The PDK used here is IHP SG13G2 with a modified .lib file: the timing, capacitance and power values were changed, while the .lef, .gds and wire RC files are unchanged. All results below are for the modified .lib, and differ from what the original PDK gives.

$ cat src/rtl/chunked_serial_adder.sv
// rtl/chunked_serial_adder.sv - multi-cycle add/sub, one CHUNK-bit slice per cycle, LSB first.
// Optional signed-overflow output enabled by defining ADDER_OVF_EN.
module chunked_serial_adder #(
    parameter int WIDTH = 16,
    parameter int CHUNK = 4
) (
    input  logic             clk,
    input  logic             rst_n,
    input  logic             start,
    input  logic [WIDTH-1:0] A,
    input  logic [WIDTH-1:0] B,
    input  logic             Cin,
    input  logic             Sub,
    output logic             busy,
    output logic             done,
    output logic [WIDTH-1:0] S,
`ifdef ADDER_OVF_EN
    output logic             Ovf,
`endif
    output logic             Cout
);

    localparam int NCHUNK = WIDTH / CHUNK;
    localparam int KW     = (NCHUNK > 1) ? $clog2(NCHUNK) : 1;

    if ((WIDTH % CHUNK) != 0) begin : g_bad_chunk
        $error("chunked_serial_adder: WIDTH must be a multiple of CHUNK");
    end

    typedef enum logic [1:0] {
        ST_IDLE = 2'd0,
        ST_RUN  = 2'd1,
        ST_DONE = 2'd2
    } state_t;

    state_t           state_q, state_d;
    logic [WIDTH-1:0] a_q, a_d;
    logic [WIDTH-1:0] b_q, b_d;
    logic [WIDTH-1:0] work_q, work_d;
    logic [WIDTH-1:0] s_q, s_d;
    logic [KW-1:0]    k_q, k_d;
    logic             carry_q, carry_d;
    logic             cout_q, cout_d;
`ifdef ADDER_OVF_EN
    logic             ovf_q, ovf_d;
`endif

    logic [CHUNK-1:0] a_chunk, b_chunk, sum_chunk;
    logic             c_chunk;
    logic             last_chunk;

    always_comb begin
        a_chunk              = a_q[k_q*CHUNK +: CHUNK];
        b_chunk              = b_q[k_q*CHUNK +: CHUNK];
        {c_chunk, sum_chunk} = {1'b0, a_chunk} + {1'b0, b_chunk} + {{CHUNK{1'b0}}, carry_q};
        last_chunk           = (k_q == KW'(NCHUNK - 1));
    end

    always_comb begin
        state_d = state_q;
        a_d     = a_q;
        b_d     = b_q;
        work_d  = work_q;
        s_d     = s_q;
        k_d     = k_q;
        carry_d = carry_q;
        cout_d  = cout_q;
`ifdef ADDER_OVF_EN
        ovf_d   = ovf_q;
`endif
        case (state_q)
            ST_IDLE, ST_DONE: begin
                // Subtraction is A + ~B + 1, so B is inverted once at capture time.
                if (start) begin
                    a_d     = A;
                    b_d     = Sub ? ~B : B;
                    carry_d = Sub ? 1'b1 : Cin;
                    k_d     = '0;
                    state_d = ST_RUN;
                end else begin
                    state_d = ST_IDLE;
                end
            end
            ST_RUN: begin
                work_d[k_q*CHUNK +: CHUNK] = sum_chunk;
                carry_d = c_chunk;
                if (last_chunk) begin
                    s_d     = work_d;
                    cout_d  = c_chunk;
`ifdef ADDER_OVF_EN
                    // Carry into the MSB is recovered from the MSB sum bit of the top slice.
                    ovf_d   = (a_chunk[CHUNK-1] ^ b_chunk[CHUNK-1] ^ sum_chunk[CHUNK-1]) ^ c_chunk;
`endif
                    k_d     = '0;
                    state_d = ST_DONE;
                end else begin
                    k_d     = k_q + KW'(1);
                end
            end
            default: state_d = ST_IDLE;
        endcase
    end

    always_ff @(posedge clk or negedge rst_n) begin
        if (!rst_n) begin
            state_q <= ST_IDLE;
            a_q     <= '0;
            b_q     <= '0;
            work_q  <= '0;
            s_q     <= '0;
            k_q     <= '0;
            carry_q <= 1'b0;
            cout_q  <= 1'b0;
`ifdef ADDER_OVF_EN
            ovf_q   <= 1'b0;
`endif
        end else begin
            state_q <= state_d;
            a_q     <= a_d;
            b_q     <= b_d;
            work_q  <= work_d;
            s_q     <= s_d;
            k_q     <= k_d;
            carry_q <= carry_d;
            cout_q  <= cout_d;
`ifdef ADDER_OVF_EN
            ovf_q   <= ovf_d;
`endif
        end
    end

    assign busy = (state_q == ST_RUN);
    assign done = (state_q == ST_DONE);
    assign S    = s_q;
    assign Cout = cout_q;
`ifdef ADDER_OVF_EN
    assign Ovf  = ovf_q;
`endif

endmodule

$ cat config.mk
export PLATFORM = ihp-sg13g2
export DESIGN_NAME = chunked_serial_adder
export DESIGN_NICKNAME = d
export VERILOG_FILES = /design/src/rtl/chunked_serial_adder.sv
export SDC_FILE = /design/constraint.sdc
export NUM_CORES = 1
export LEC_CHECK = 0
export BUFFER_PORTS_ARGS = -buffer_cell sg13g2_buf_2
export CORE_ASPECT_RATIO = 0.6
export CORE_MARGIN = 20
export CORE_UTILIZATION = 50
export DETAILED_ROUTE_END_ITERATION = 8
export LIB_FILES = /design/modified/sg13g2_stdcell_typ_1p20V_25C.lib
export PLACE_DENSITY = 0.73
export SYNTH_ARGS = -nofsm -noshare
export SYNTH_HDL_FRONTEND = slang
export SYNTH_SLANG_ARGS = --single-unit
$ cat constraint.sdc
create_clock -name clk -period 1.5 [get_ports clk]
set_input_delay 0.075 -clock clk [delete_from_list [all_inputs] [get_ports clk]]
set_output_delay 0.075 -clock clk [all_outputs]
set_load 0.1 [all_outputs]
$ cat ihp-sg13g2_excerpts/config.mk
# Some lines of ihp-sg13g2/config.mk
# A value set with ?= is a default, which the design's own settings replace.
export DONT_USE_CELLS += \
sg13g2_lgcp_1 \
sg13g2_sighold \
sg13g2_slgcp_1 \
sg13g2_dfrbp_2
export IO_PLACER_V ?= Metal2
export IO_PLACER_H ?= Metal3
export MIN_ROUTING_LAYER    ?= Metal2
export MAX_ROUTING_LAYER    ?= Metal5
$ cat ihp-sg13g2_excerpts/tech.lef
# Some lines of ihp-sg13g2/lef/sg13g2_tech.lef
LAYER Metal2
  TYPE ROUTING ;
  DIRECTION VERTICAL ;
  PITCH 0.48 ;
  WIDTH 0.20 ;
END Metal2
LAYER Metal3
  TYPE ROUTING ;
  DIRECTION HORIZONTAL ;
  PITCH 0.42 ;
  WIDTH 0.20 ;
END Metal3
LAYER Metal4
  TYPE ROUTING ;
  DIRECTION VERTICAL ;
  PITCH 0.48 ;
  WIDTH 0.20 ;
END Metal4
LAYER Metal5
  TYPE ROUTING ;
  DIRECTION HORIZONTAL ;
  PITCH 0.42 ;
  WIDTH 0.20 ;
END Metal5
# Some lines of ihp-sg13g2/lef/sg13g2_stdcell.lef
SITE CoreSite
  CLASS CORE ;
  SIZE 0.48 BY 3.78 ;
END CoreSite
$ cat ihp-sg13g2_excerpts/setRC.tcl
# Some lines of ihp-sg13g2/setRC.tcl
# kohm/um and pF/um, for estimates until the routed wires are extracted.
set_layer_rc -layer Metal2 -resistance 2.53519E-03 -capacitance 1.69121E-04
set_layer_rc -layer Metal3 -resistance 1.54329E-03 -capacitance 1.82832E-04
set_layer_rc -layer Metal4 -resistance 6.31424E-04 -capacitance 1.66454E-04
set_layer_rc -layer Metal5 -resistance 6.84051E-04 -capacitance 8.57431E-05
set_wire_rc -signal -resistance 2.07259E-03 -capacitance 1.73072E-04
set_wire_rc -clock -resistance 2.48603E-03 -capacitance 1.44812E-04
$ cat ihp-sg13g2_excerpts/modified/cells.lib
/* modified .lib: these are not the original PDK's values */
/* Excerpt of the modified library that the flow read. Cells: for some kinds of gate, the type with
   the most total area after synthesis. Some cells of the worst setup path after layout are
   included. Some of that path's arcs have their delay table, with only the index points near the
   path's slews and loads. Where several tables fit an arc's edges, the slowest sets its delay;
   tables that set no delay on this path are left out. The other tables are samples, cut to their
   first index points. Everything else is left out. */
/* /design/modified/sg13g2_stdcell_typ_1p20V_25C.lib (modified) */
library (sg13g2_stdcell_typ_1p20V_25C) {
  delay_model : table_lookup;
  capacitive_load_unit (1,pf);
  leakage_power_unit : "1pW";
  time_unit : "1ns";
  voltage_unit : "1V";
  nom_voltage : 1.2;
  power_lut_template (POWER_7x7ds1) {
    variable_1 : input_transition_time;
    variable_2 : total_output_net_capacitance;
  }
  lu_table_template (TIMING_DELAY_7x7ds1) {
    variable_1 : input_net_transition;
    variable_2 : total_output_net_capacitance;
  }
  power_lut_template (passive_POWER_7x1ds1) {
    variable_1 : input_transition_time;
  }
  cell (sg13g2_a21oi_2) {
    area : 14.5152;
    pin (Y) {
      direction : "output";
      function : "!((A1*A2)+B1)";
      max_capacitance : 0.6;
      timing () {
        related_pin : "A2";
        timing_sense : negative_unate;
        timing_type : combinational;
        cell_fall (TIMING_DELAY_7x7ds1) {
          index_1 ("0.174, 0.3294");
          index_2 ("0.001, 0.0468");
          values ( \
            "0.087503, 0.209656", \
            "0.112403, 0.263479" \
          );
        }
      }
    }
    pin (A1) {
      direction : "input";
      capacitance : 0.00778947;
    }
    pin (A2) {
      direction : "input";
      capacitance : 0.00814758;
    }
    pin (B1) {
      direction : "input";
      capacitance : 0.00755775;
    }
  }
  cell (sg13g2_a221oi_1) {
    area : 14.5152;
    cell_leakage_power : 208.37;
    pin (Y) {
      direction : "output";
      function : "!((A1*A2)+(B1*B2)+C1)";
      max_capacitance : 0.3;
    }
    pin (A1) {
      direction : "input";
      capacitance : 0.00397518;
    }
    pin (A2) {
      direction : "input";
      capacitance : 0.00402331;
    }
    pin (B1) {
      direction : "input";
      capacitance : 0.00391887;
    }
    pin (B2) {
      direction : "input";
      capacitance : 0.00404759;
    }
    pin (C1) {
      direction : "input";
      capacitance : 0.00382691;
    }
  }
  cell (sg13g2_and2_1) {
    area : 9.072;
    cell_leakage_power : 127.977;
    pin (X) {
      direction : "output";
      function : "(A*B)";
      max_capacitance : 0.3;
      timing () {
        related_pin : "A";
        timing_sense : positive_unate;
        timing_type : combinational;
        cell_rise (TIMING_DELAY_7x7ds1) {
          index_1 ("0.0186, 0.0966");
          index_2 ("0.001, 0.0234");
          values ( \
            "0.052375, 0.106715", \
            "0.0778049, 0.132914" \
          );
        }
      }
    }
    pin (A) {
      direction : "input";
      capacitance : 0.00249171;
    }
    pin (B) {
      direction : "input";
      capacitance : 0.0024854;
    }
  }
  cell (sg13g2_buf_1) {
    area : 7.2576;
    cell_leakage_power : 91.5631;
    pin (X) {
      direction : "output";
      function : "A";
      max_capacitance : 0.3;
      timing () {
        related_pin : "A";
        timing_sense : positive_unate;
        timing_type : combinational;
        cell_fall (TIMING_DELAY_7x7ds1) {
          index_1 ("0.0186, 0.0966");
          index_2 ("0.001, 0.0234, 0.039");
          values ( \
            "0.0653459, 0.133785, 0.17704", \
            "0.105997, 0.176249, 0.219585" \
          );
        }
      }
    }
    pin (A) {
      direction : "input";
      capacitance : 0.00298767;
    }
  }
  cell (sg13g2_dfrbpq_1) {
    area : 48.9888;
    cell_leakage_power : 643.25;
    pin (Q) {
      direction : "output";
      function : "IQ";
      max_capacitance : 0.3;
      timing () {
        related_pin : "CLK";
        timing_sense : non_unate;
        timing_type : rising_edge;
        cell_rise (TIMING_DELAY_7x7ds1) {
          index_1 ("0.0186, 0.0966, 0.174");
          index_2 ("0.001, 0.0234, 0.039");
          values ( \
            "0.178196, 0.252574, 0.301954", \
            "0.221027, 0.29606, 0.345573", \
            "0.250289, 0.325185, 0.374685" \
          );
        }
      }
    }
    pin (CLK) {
      direction : "input";
      capacitance : 0.00335131;
      internal_power () {
        rise_power (passive_POWER_7x1ds1) {
          index_1 ("0.0186, 0.0966");
          values ( \
            "0.00751182, 0.00724914" \
          );
        }
      }
    }
    pin (D) {
      direction : "input";
      capacitance : 0.00171774;
    }
    pin (RESET_B) {
      direction : "input";
      capacitance : 0.00615486;
    }
    ff (IQ,IQN) {
      clear : "RESET_B'";
      clocked_on : "CLK";
      next_state : "D";
    }
  }
  cell (sg13g2_inv_1) {
    area : 5.4432;
    cell_leakage_power : 69.9336;
    pin (Y) {
      direction : "output";
      function : "!(A)";
      max_capacitance : 0.3;
      timing () {
        related_pin : "A";
        timing_sense : negative_unate;
        timing_type : combinational;
        cell_rise (TIMING_DELAY_7x7ds1) {
          index_1 ("0.0186, 0.0966");
          index_2 ("0.001, 0.0234");
          values ( \
            "0.0170687, 0.0704644", \
            "0.0330617, 0.105725" \
          );
        }
      }
    }
    pin (A) {
      direction : "input";
      capacitance : 0.00344094;
    }
  }
  cell (sg13g2_mux2_1) {
    area : 18.144;
    cell_leakage_power : 320.241;
    pin (X) {
      direction : "output";
      function : "(!S*A0)+(S*A1)";
      max_capacitance : 0.3;
      internal_power () {
        related_pin : "S";
        rise_power (POWER_7x7ds1) {
          index_1 ("0.0186, 0.0966, 0.174");
          index_2 ("0.001, 0.0234, 0.039");
          values ( \
            "0.00707988, 0.00737675, 0.0073982", \
            "0.00700864, 0.00729045, 0.007336", \
            "0.0069843, 0.00721089, 0.00725894" \
          );
        }
      }
    }
    pin (A0) {
      direction : "input";
      capacitance : 0.00289177;
    }
    pin (A1) {
      direction : "input";
      capacitance : 0.00299999;
    }
    pin (S) {
      direction : "input";
      capacitance : 0.00525232;
    }
  }
  cell (sg13g2_mux4_1) {
    area : 38.1024;
    pin (X) {
      direction : "output";
      function : "(A0*(!S0*!S1))+(A1*(S0*!S1))+(A2*(!S0*S1))+(A3*(S0*S1))";
      max_capacitance : 0.3;
      timing () {
        related_pin : "S1";
        timing_sense : negative_unate;
        timing_type : combinational;
        when : "(A0 * !A2 * !S0)";
        cell_fall (TIMING_DELAY_7x7ds1) {
          index_1 ("0.0186, 0.0966");
          index_2 ("0.001, 0.0234, 0.039");
          values ( \
            "0.0946616, 0.165198, 0.199896", \
            "0.124749, 0.194179, 0.228992" \
          );
        }
      }
    }
    pin (A0) {
      direction : "input";
      capacitance : 0.0028937;
    }
    pin (A1) {
      direction : "input";
      capacitance : 0.00287013;
    }
    pin (A2) {
      direction : "input";
      capacitance : 0.00289229;
    }
    pin (A3) {
      direction : "input";
      capacitance : 0.00295652;
    }
    pin (S0) {
      direction : "input";
      capacitance : 0.00857873;
    }
    pin (S1) {
      direction : "input";
      capacitance : 0.00521877;
    }
  }
  cell (sg13g2_nand2_1) {
    area : 7.2576;
    cell_leakage_power : 104.807;
    pin (Y) {
      direction : "output";
      function : "!(A*B)";
      max_capacitance : 0.3;
      timing () {
        related_pin : "A";
        timing_sense : negative_unate;
        timing_type : combinational;
        cell_rise (TIMING_DELAY_7x7ds1) {
          index_1 ("0.0186, 0.0966, 0.174");
          index_2 ("0.001, 0.0234");
          values ( \
            "0.01772, 0.067751", \
            "0.0340904, 0.10102", \
            "0.0422599, 0.12738" \
          );
        }
      }
    }
    pin (A) {
      direction : "input";
      capacitance : 0.00389601;
    }
    pin (B) {
      direction : "input";
      capacitance : 0.00402046;
    }
  }
  cell (sg13g2_nor2_1) {
    area : 7.2576;
    cell_leakage_power : 92.8743;
    pin (Y) {
      direction : "output";
      function : "!(A+B)";
      max_capacitance : 0.3;
      timing () {
        related_pin : "A";
        timing_sense : negative_unate;
        timing_type : combinational;
        cell_rise (TIMING_DELAY_7x7ds1) {
          index_1 ("0.0186, 0.0966, 0.174");
          index_2 ("0.001, 0.0234");
          values ( \
            "0.0302025, 0.1245", \
            "0.0472396, 0.146909", \
            "0.056497, 0.166461" \
          );
        }
      }
    }
    pin (A) {
      direction : "input";
      capacitance : 0.00334475;
    }
    pin (B) {
      direction : "input";
      capacitance : 0.00321097;
    }
  }
  cell (sg13g2_o21ai_1) {
    area : 9.072;
    cell_leakage_power : 154.501;
    pin (Y) {
      direction : "output";
      function : "!((A1+A2)*B1)";
      max_capacitance : 0.3;
      timing () {
        related_pin : "A1";
        timing_sense : negative_unate;
        timing_type : combinational;
        cell_rise (TIMING_DELAY_7x7ds1) {
          index_1 ("0.0186, 0.0966, 0.174");
          index_2 ("0.001, 0.0234, 0.039");
          values ( \
            "0.0688467, 0.230336, 0.340914", \
            "0.0982087, 0.263713, 0.374582", \
            "0.117301, 0.292278, 0.403553" \
          );
        }
      }
    }
    pin (A1) {
      direction : "input";
      capacitance : 0.00370871;
    }
    pin (A2) {
      direction : "input";
      capacitance : 0.00367466;
    }
    pin (B1) {
      direction : "input";
      capacitance : 0.00353059;
    }
  }
  cell (sg13g2_or2_1) {
    area : 9.072;
    cell_leakage_power : 117.193;
    pin (X) {
      direction : "output";
      function : "(A+B)";
      max_capacitance : 0.3;
      timing () {
        related_pin : "A";
        timing_sense : positive_unate;
        timing_type : combinational;
        cell_rise (TIMING_DELAY_7x7ds1) {
          index_1 ("0.0186, 0.0966, 0.174");
          index_2 ("0.001, 0.0234");
          values ( \
            "0.054112, 0.117447", \
            "0.0897892, 0.153627", \
            "0.112797, 0.177469" \
          );
        }
      }
    }
    pin (A) {
      direction : "input";
      capacitance : 0.00308594;
    }
    pin (B) {
      direction : "input";
      capacitance : 0.0028714;
    }
  }
  cell (sg13g2_xnor2_1) {
    area : 14.5152;
    cell_leakage_power : 179.186;
    pin (Y) {
      direction : "output";
      function : "!(A^B)";
      max_capacitance : 0.3;
      timing () {
        related_pin : "B";
        timing_sense : non_unate;
        timing_type : combinational;
        cell_rise (TIMING_DELAY_7x7ds1) {
          index_1 ("0.0186, 0.0966");
          index_2 ("0.001, 0.0234, 0.039");
          values ( \
            "0.0466686, 0.178408, 0.267531", \
            "0.0746847, 0.214061, 0.303471" \
          );
        }
      }
      internal_power () {
        related_pin : "B";
        rise_power (POWER_7x7ds1) {
          index_1 ("0.0186, 0.0966, 0.174");
          index_2 ("0.001, 0.0234, 0.039");
          values ( \
            "0.00493189, 0.00491139, 0.0047995", \
            "0.00472283, 0.00482057, 0.00479682", \
            "0.00472629, 0.00482922, 0.00479512" \
          );
        }
      }
    }
    pin (A) {
      direction : "input";
      capacitance : 0.00635262;
    }
    pin (B) {
      direction : "input";
      capacitance : 0.00574979;
    }
  }
}
# results with the modified .lib
-- The excerpt's cells in the synthesized netlist
- cells by type (cell type ; count ; area of all instances (µm²)):
    dfrbpq_1 ; 66 ; 3233.3
    mux2_1 ; 31 ; 562.5
    mux4_1 ; 9 ; 342.9
    xnor2_1 ; 23 ; 333.8
    o21ai_1 ; 28 ; 254.0
    nand2_1 ; 30 ; 217.7
    a221oi_1 ; 6 ; 87.1
    buf_1 ; 10 ; 72.6
    nor2_1 ; 10 ; 72.6
    and2_1 ; 6 ; 54.4
    inv_1 ; 8 ; 43.5
    or2_1 ; 2 ; 18.1
    types not in the excerpt (14) ; 42 ; 508.0
    total ; 271 ; 5800.6

-- Cell delays on the worst setup path of the routed design
Extracted parasitics: loads include the wires, and delays are computed at the effective capacitance, not at the whole load.
- kind: register -> register
- launch clock arrival: 0.4237 ns
- arc by arc (cell type ; pins ; edge in and out ; wire delay to the input (ns) ; slew at the input (ns) ; fanout ; load (pF) ; arc delay (ns) ; output arrival (ns)):
    dfrbpq_1 ; CLK to Q ; rise to rise ; 0.0000 ; 0.0402 ; 3 ; 0.0244 ; 0.2678 ; 0.6915
    buf_2 ; A to X ; rise to rise ; 0.0001 ; 0.1196 ; 3 ; 0.0225 ; 0.1664 ; 0.8580
    mux4_1 ; S1 to X ; rise to fall ; 0.0004 ; 0.0720 ; 2 ; 0.0123 ; 0.1504 ; 1.0088
    buf_1 ; A to X ; fall to fall ; 0.0002 ; 0.0586 ; 3 ; 0.0176 ; 0.1374 ; 1.1464
    a22oi_1 ; B2 to Y ; fall to rise ; 0.0002 ; 0.0783 ; 2 ; 0.0209 ; 0.1946 ; 1.3412
    a21oi_2 ; A2 to Y ; rise to fall ; 0.0004 ; 0.2094 ; 2 ; 0.0136 ; 0.1285 ; 1.4702
    xnor2_1 ; B to Y ; fall to rise ; 0.0002 ; 0.0779 ; 4 ; 0.0231 ; 0.2037 ; 1.6741
    mux2_2 ; A1 to X ; rise to rise ; 0.0002 ; 0.2122 ; 1 ; 0.0060 ; 0.1455 ; 1.8197
- arrival: 1.8198 ns
- data required time: 1.7905 ns
- setup slack: -0.0293 ns

# results with the modified .lib
==> impl_metrics.toml <==
[run_status]
outcome = "complete, but fails checks"
failed_checks = "negative hold slack, max-fanout violations, negative setup slack"

[timing]
finalClockSkew_ns = 0.01438
rsz0062_at_grt = "yes"
drv_fanout = 1
fmax_mhz = 653.9
setup_slack_ns = -0.02926
tightest_slew_ns = 0.3656
setup_violations = 6
maxSlewHeadroom_pct = 85.42
drv_slew = 0
hold_ws_ns = -0.005287
final.period_utilization_pct = 102.0
hold_violations = 1
post-route-min-period_ns = 1.529

[critical_path]
crit_buf_inv = 2
arrival_ns = 1.82
worst-setup-path-type = "flip-flop to flip-flop"
path_max_fanout = 4
cp-end-kind = "flip-flop"
start_kind = "flip-flop"
crit_path_max_incr_delay_ns = 0.27
cpLargestDelayFamily = "compound AO/OA/AOI/OAI gates"
path_cells = "buf_2, mux4_1, buf_1, a22oi_1, a21oi_2, xnor2_1, mux2_2"
required_ns = 1.79
cp_slowest_cell = "dfrbpq_1"

[yosys]
syn_inst = 271
yosysSeqAreaShare_pct = 55.74
synthDistinctLibCells = 26
syn_area_per_cell_um2 = 21.40
synth_fp_nets = 308
ys_warn_count = 1
netlist_area_um2 = 5801
ys_seq_elements = 66

[detailed_routing]
drc = 0
vias = 2525
dr.pass1.iters = 4
routed_wl_um = 11240
viasPerCell = 5.900
drtIter0Drc = 115
wl_per_cell_um = 26.26
final_antenna_net_count = 0

[clock_network]
cts_tree = "built"
h-tree-depth = 4
numCtsBuffers = 17
clkLatencyLatePin_ns = 0.43
ctsRootBufferMaster = "buf_8"
clkSinkCount = 66
clk_pin_slew_worst_paths_ns = 0.04
clockBufferDepth = 2

[global_routing]
grtUsagemetal2_pct = 15.90
grt_pass1_wl_um = 17580
grt_max_degree = 17
track_usage_pct = 6.969
first_global_vias = 2712
top_usage_layer = "Metal2"
grt_util_metal3_pct = 12.29
antenna_found_initial = 0
grt_use_metal4_pct = 0
overflow = 0

[final_layout]
layout.cells.most_common_list = "buf_2, dfrbpq_1, dlygate4sd3_1"
register_area_um2 = 3235
fillers = 442
final_common_cell = "buf_2"
nNetsFinal = 453
n_antenna_cell = 0
final_layout_size_suffix_gt1_share_pct = 26.40
area_growth_pct = 39.88
multi_input_area_um2 = 2395
final_cells = 428

[placement]
placed_cells = 360
gp_congestion = 0.5010
io_buffers = 55
place_hpwl_um = 8058

[die]
die_w_um = 179.1
dieArea_um2 = 22100
row_count = 21
placeableCoreArea_um2 = 11010
die_h_um = 123.4
io_pins = 56
n_tap_cell = 0
initial_core_util_pct = 52.68

[run]
drv_cap = 0

[power_and_ir_drop]
p_total_mw = 9.525
power_density_nw_per_um2 = 1174
peakVddDrop_mv = 7.760
p_leak_nw = 296.2

[worst_hold_path]
hold_path.class = "input pin to flip-flop"
## power breakdown
group	internal (mW)	total (mW)	switching, mW
logic	1.46	4.05	2.59
registers	2.44	2.78	0.334
clock network	1.91	2.70	0.785
## final cells by class
class,count,area share (%)
Clock buffer,31,10.80
Inverter,8,0.5590
Multi-Input combinational cell,183,29.52
Sequential cell,66,39.87
Timing Repair Buffer,140,19.25
## worst paths after layout
check                             start    endpoint  slack, ns  cells after the start
worst max-delay path             k_q[1]  work_q[10]      -0.03                      7
worst min-delay path                Cin     carry_q     -0.005                      4
worst max register to register   k_q[1]  work_q[10]      -0.03                      7
worst min register to register  b_q[14]     b_q[14]       0.32                      2
max in group asynchronous         rst_n       S[13]       0.97                      3
min in group asynchronous         rst_n      a_q[6]       0.16                      2
## stage by stage
| step | setup slack [ns] | util, % | hold WS (ns) | setup TNS, ns | instance area (µm²) |
|---|---|---|---|---|---|
| final | -0.02926 | 73.69 | -0.005287 | -0.1048 | 8114 |
| after CTS | 0.008436 | 73.36 | 0.003271 | 0 | 8078 |
| after detailed placement | -0.1166 | 59.99 | 0.2564 | -0.5920 | 6606 |
| after global routing | -0.09101 | 73.69 | 0.008281 | -0.6338 | 8114 |
| after floorplan | 0.05770 | - | 0.1735 | 0 | 5802 |
| after global placement | -0.03236 | 59.99 | 0.2553 | -0.09795 | 6606 |
## kinds of logic (layout without fill, tap and decap cells)
group,after synthesis,in the layout,synth area share (%)
XOR/XNOR,24,24,6.006
AO/OA/AOI/OAI,48,48,8.351
buffers and inverters,22,179,3.378
AND/OR/NAND/NOR,67,67,9.540
flip-flops,66,66,55.74
multiplexers,44,44,16.98
## worst min-delay path, stage by stage
cell and delay (ns):
buf_2 0.06, or2_1 0.07, a221oi_1 0.08, o21ai_1 0.05
## cell usage after synthesis, drive strengths merged
master	n	area, µm²
a21o	4	50.80
a21oi	9	81.65
a221oi	6	87.09
a22oi	1	10.85
and2	6	54.43
and3	3	38.10
buf	14	152.4
dfrbpq	66	3233
inv	8	43.55
mux2	35	642.3
mux4	9	342.9
nand2	30	217.7
nand2b	3	27.22
nand3	2	18.14
nand4	1	10.89
nor2	10	72.58
nor2b	2	18.14
nor3	5	45.36
nor4	3	32.66
o21ai	28	254.0
or2	2	18.14
xnor2	23	333.8
xor2	1	14.52
## flip-flops by register name, summed over array words and instances, names as in the netlist
signal / count
Cout: 1
a_q: 16
carry_q: 1
k_q: 2
S: 16
b_q: 16
state_q: 2
work_q: 12
## layer usage
metal	up-vias	routed length (µm)
Metal1	1319	-
Metal2	1147	5550
Metal3	59	5374
Metal4	0	316
Metal5	-	0
## repair_timing
item,CTS,global route
resized for setup,3,5
setup buffers,0,2
pin swaps,1,1
hold buffers,36,0
hold endpoints to repair,33,0
setup endpoints to repair,10,8
Note: power is estimated with default switching activity, not from simulation.
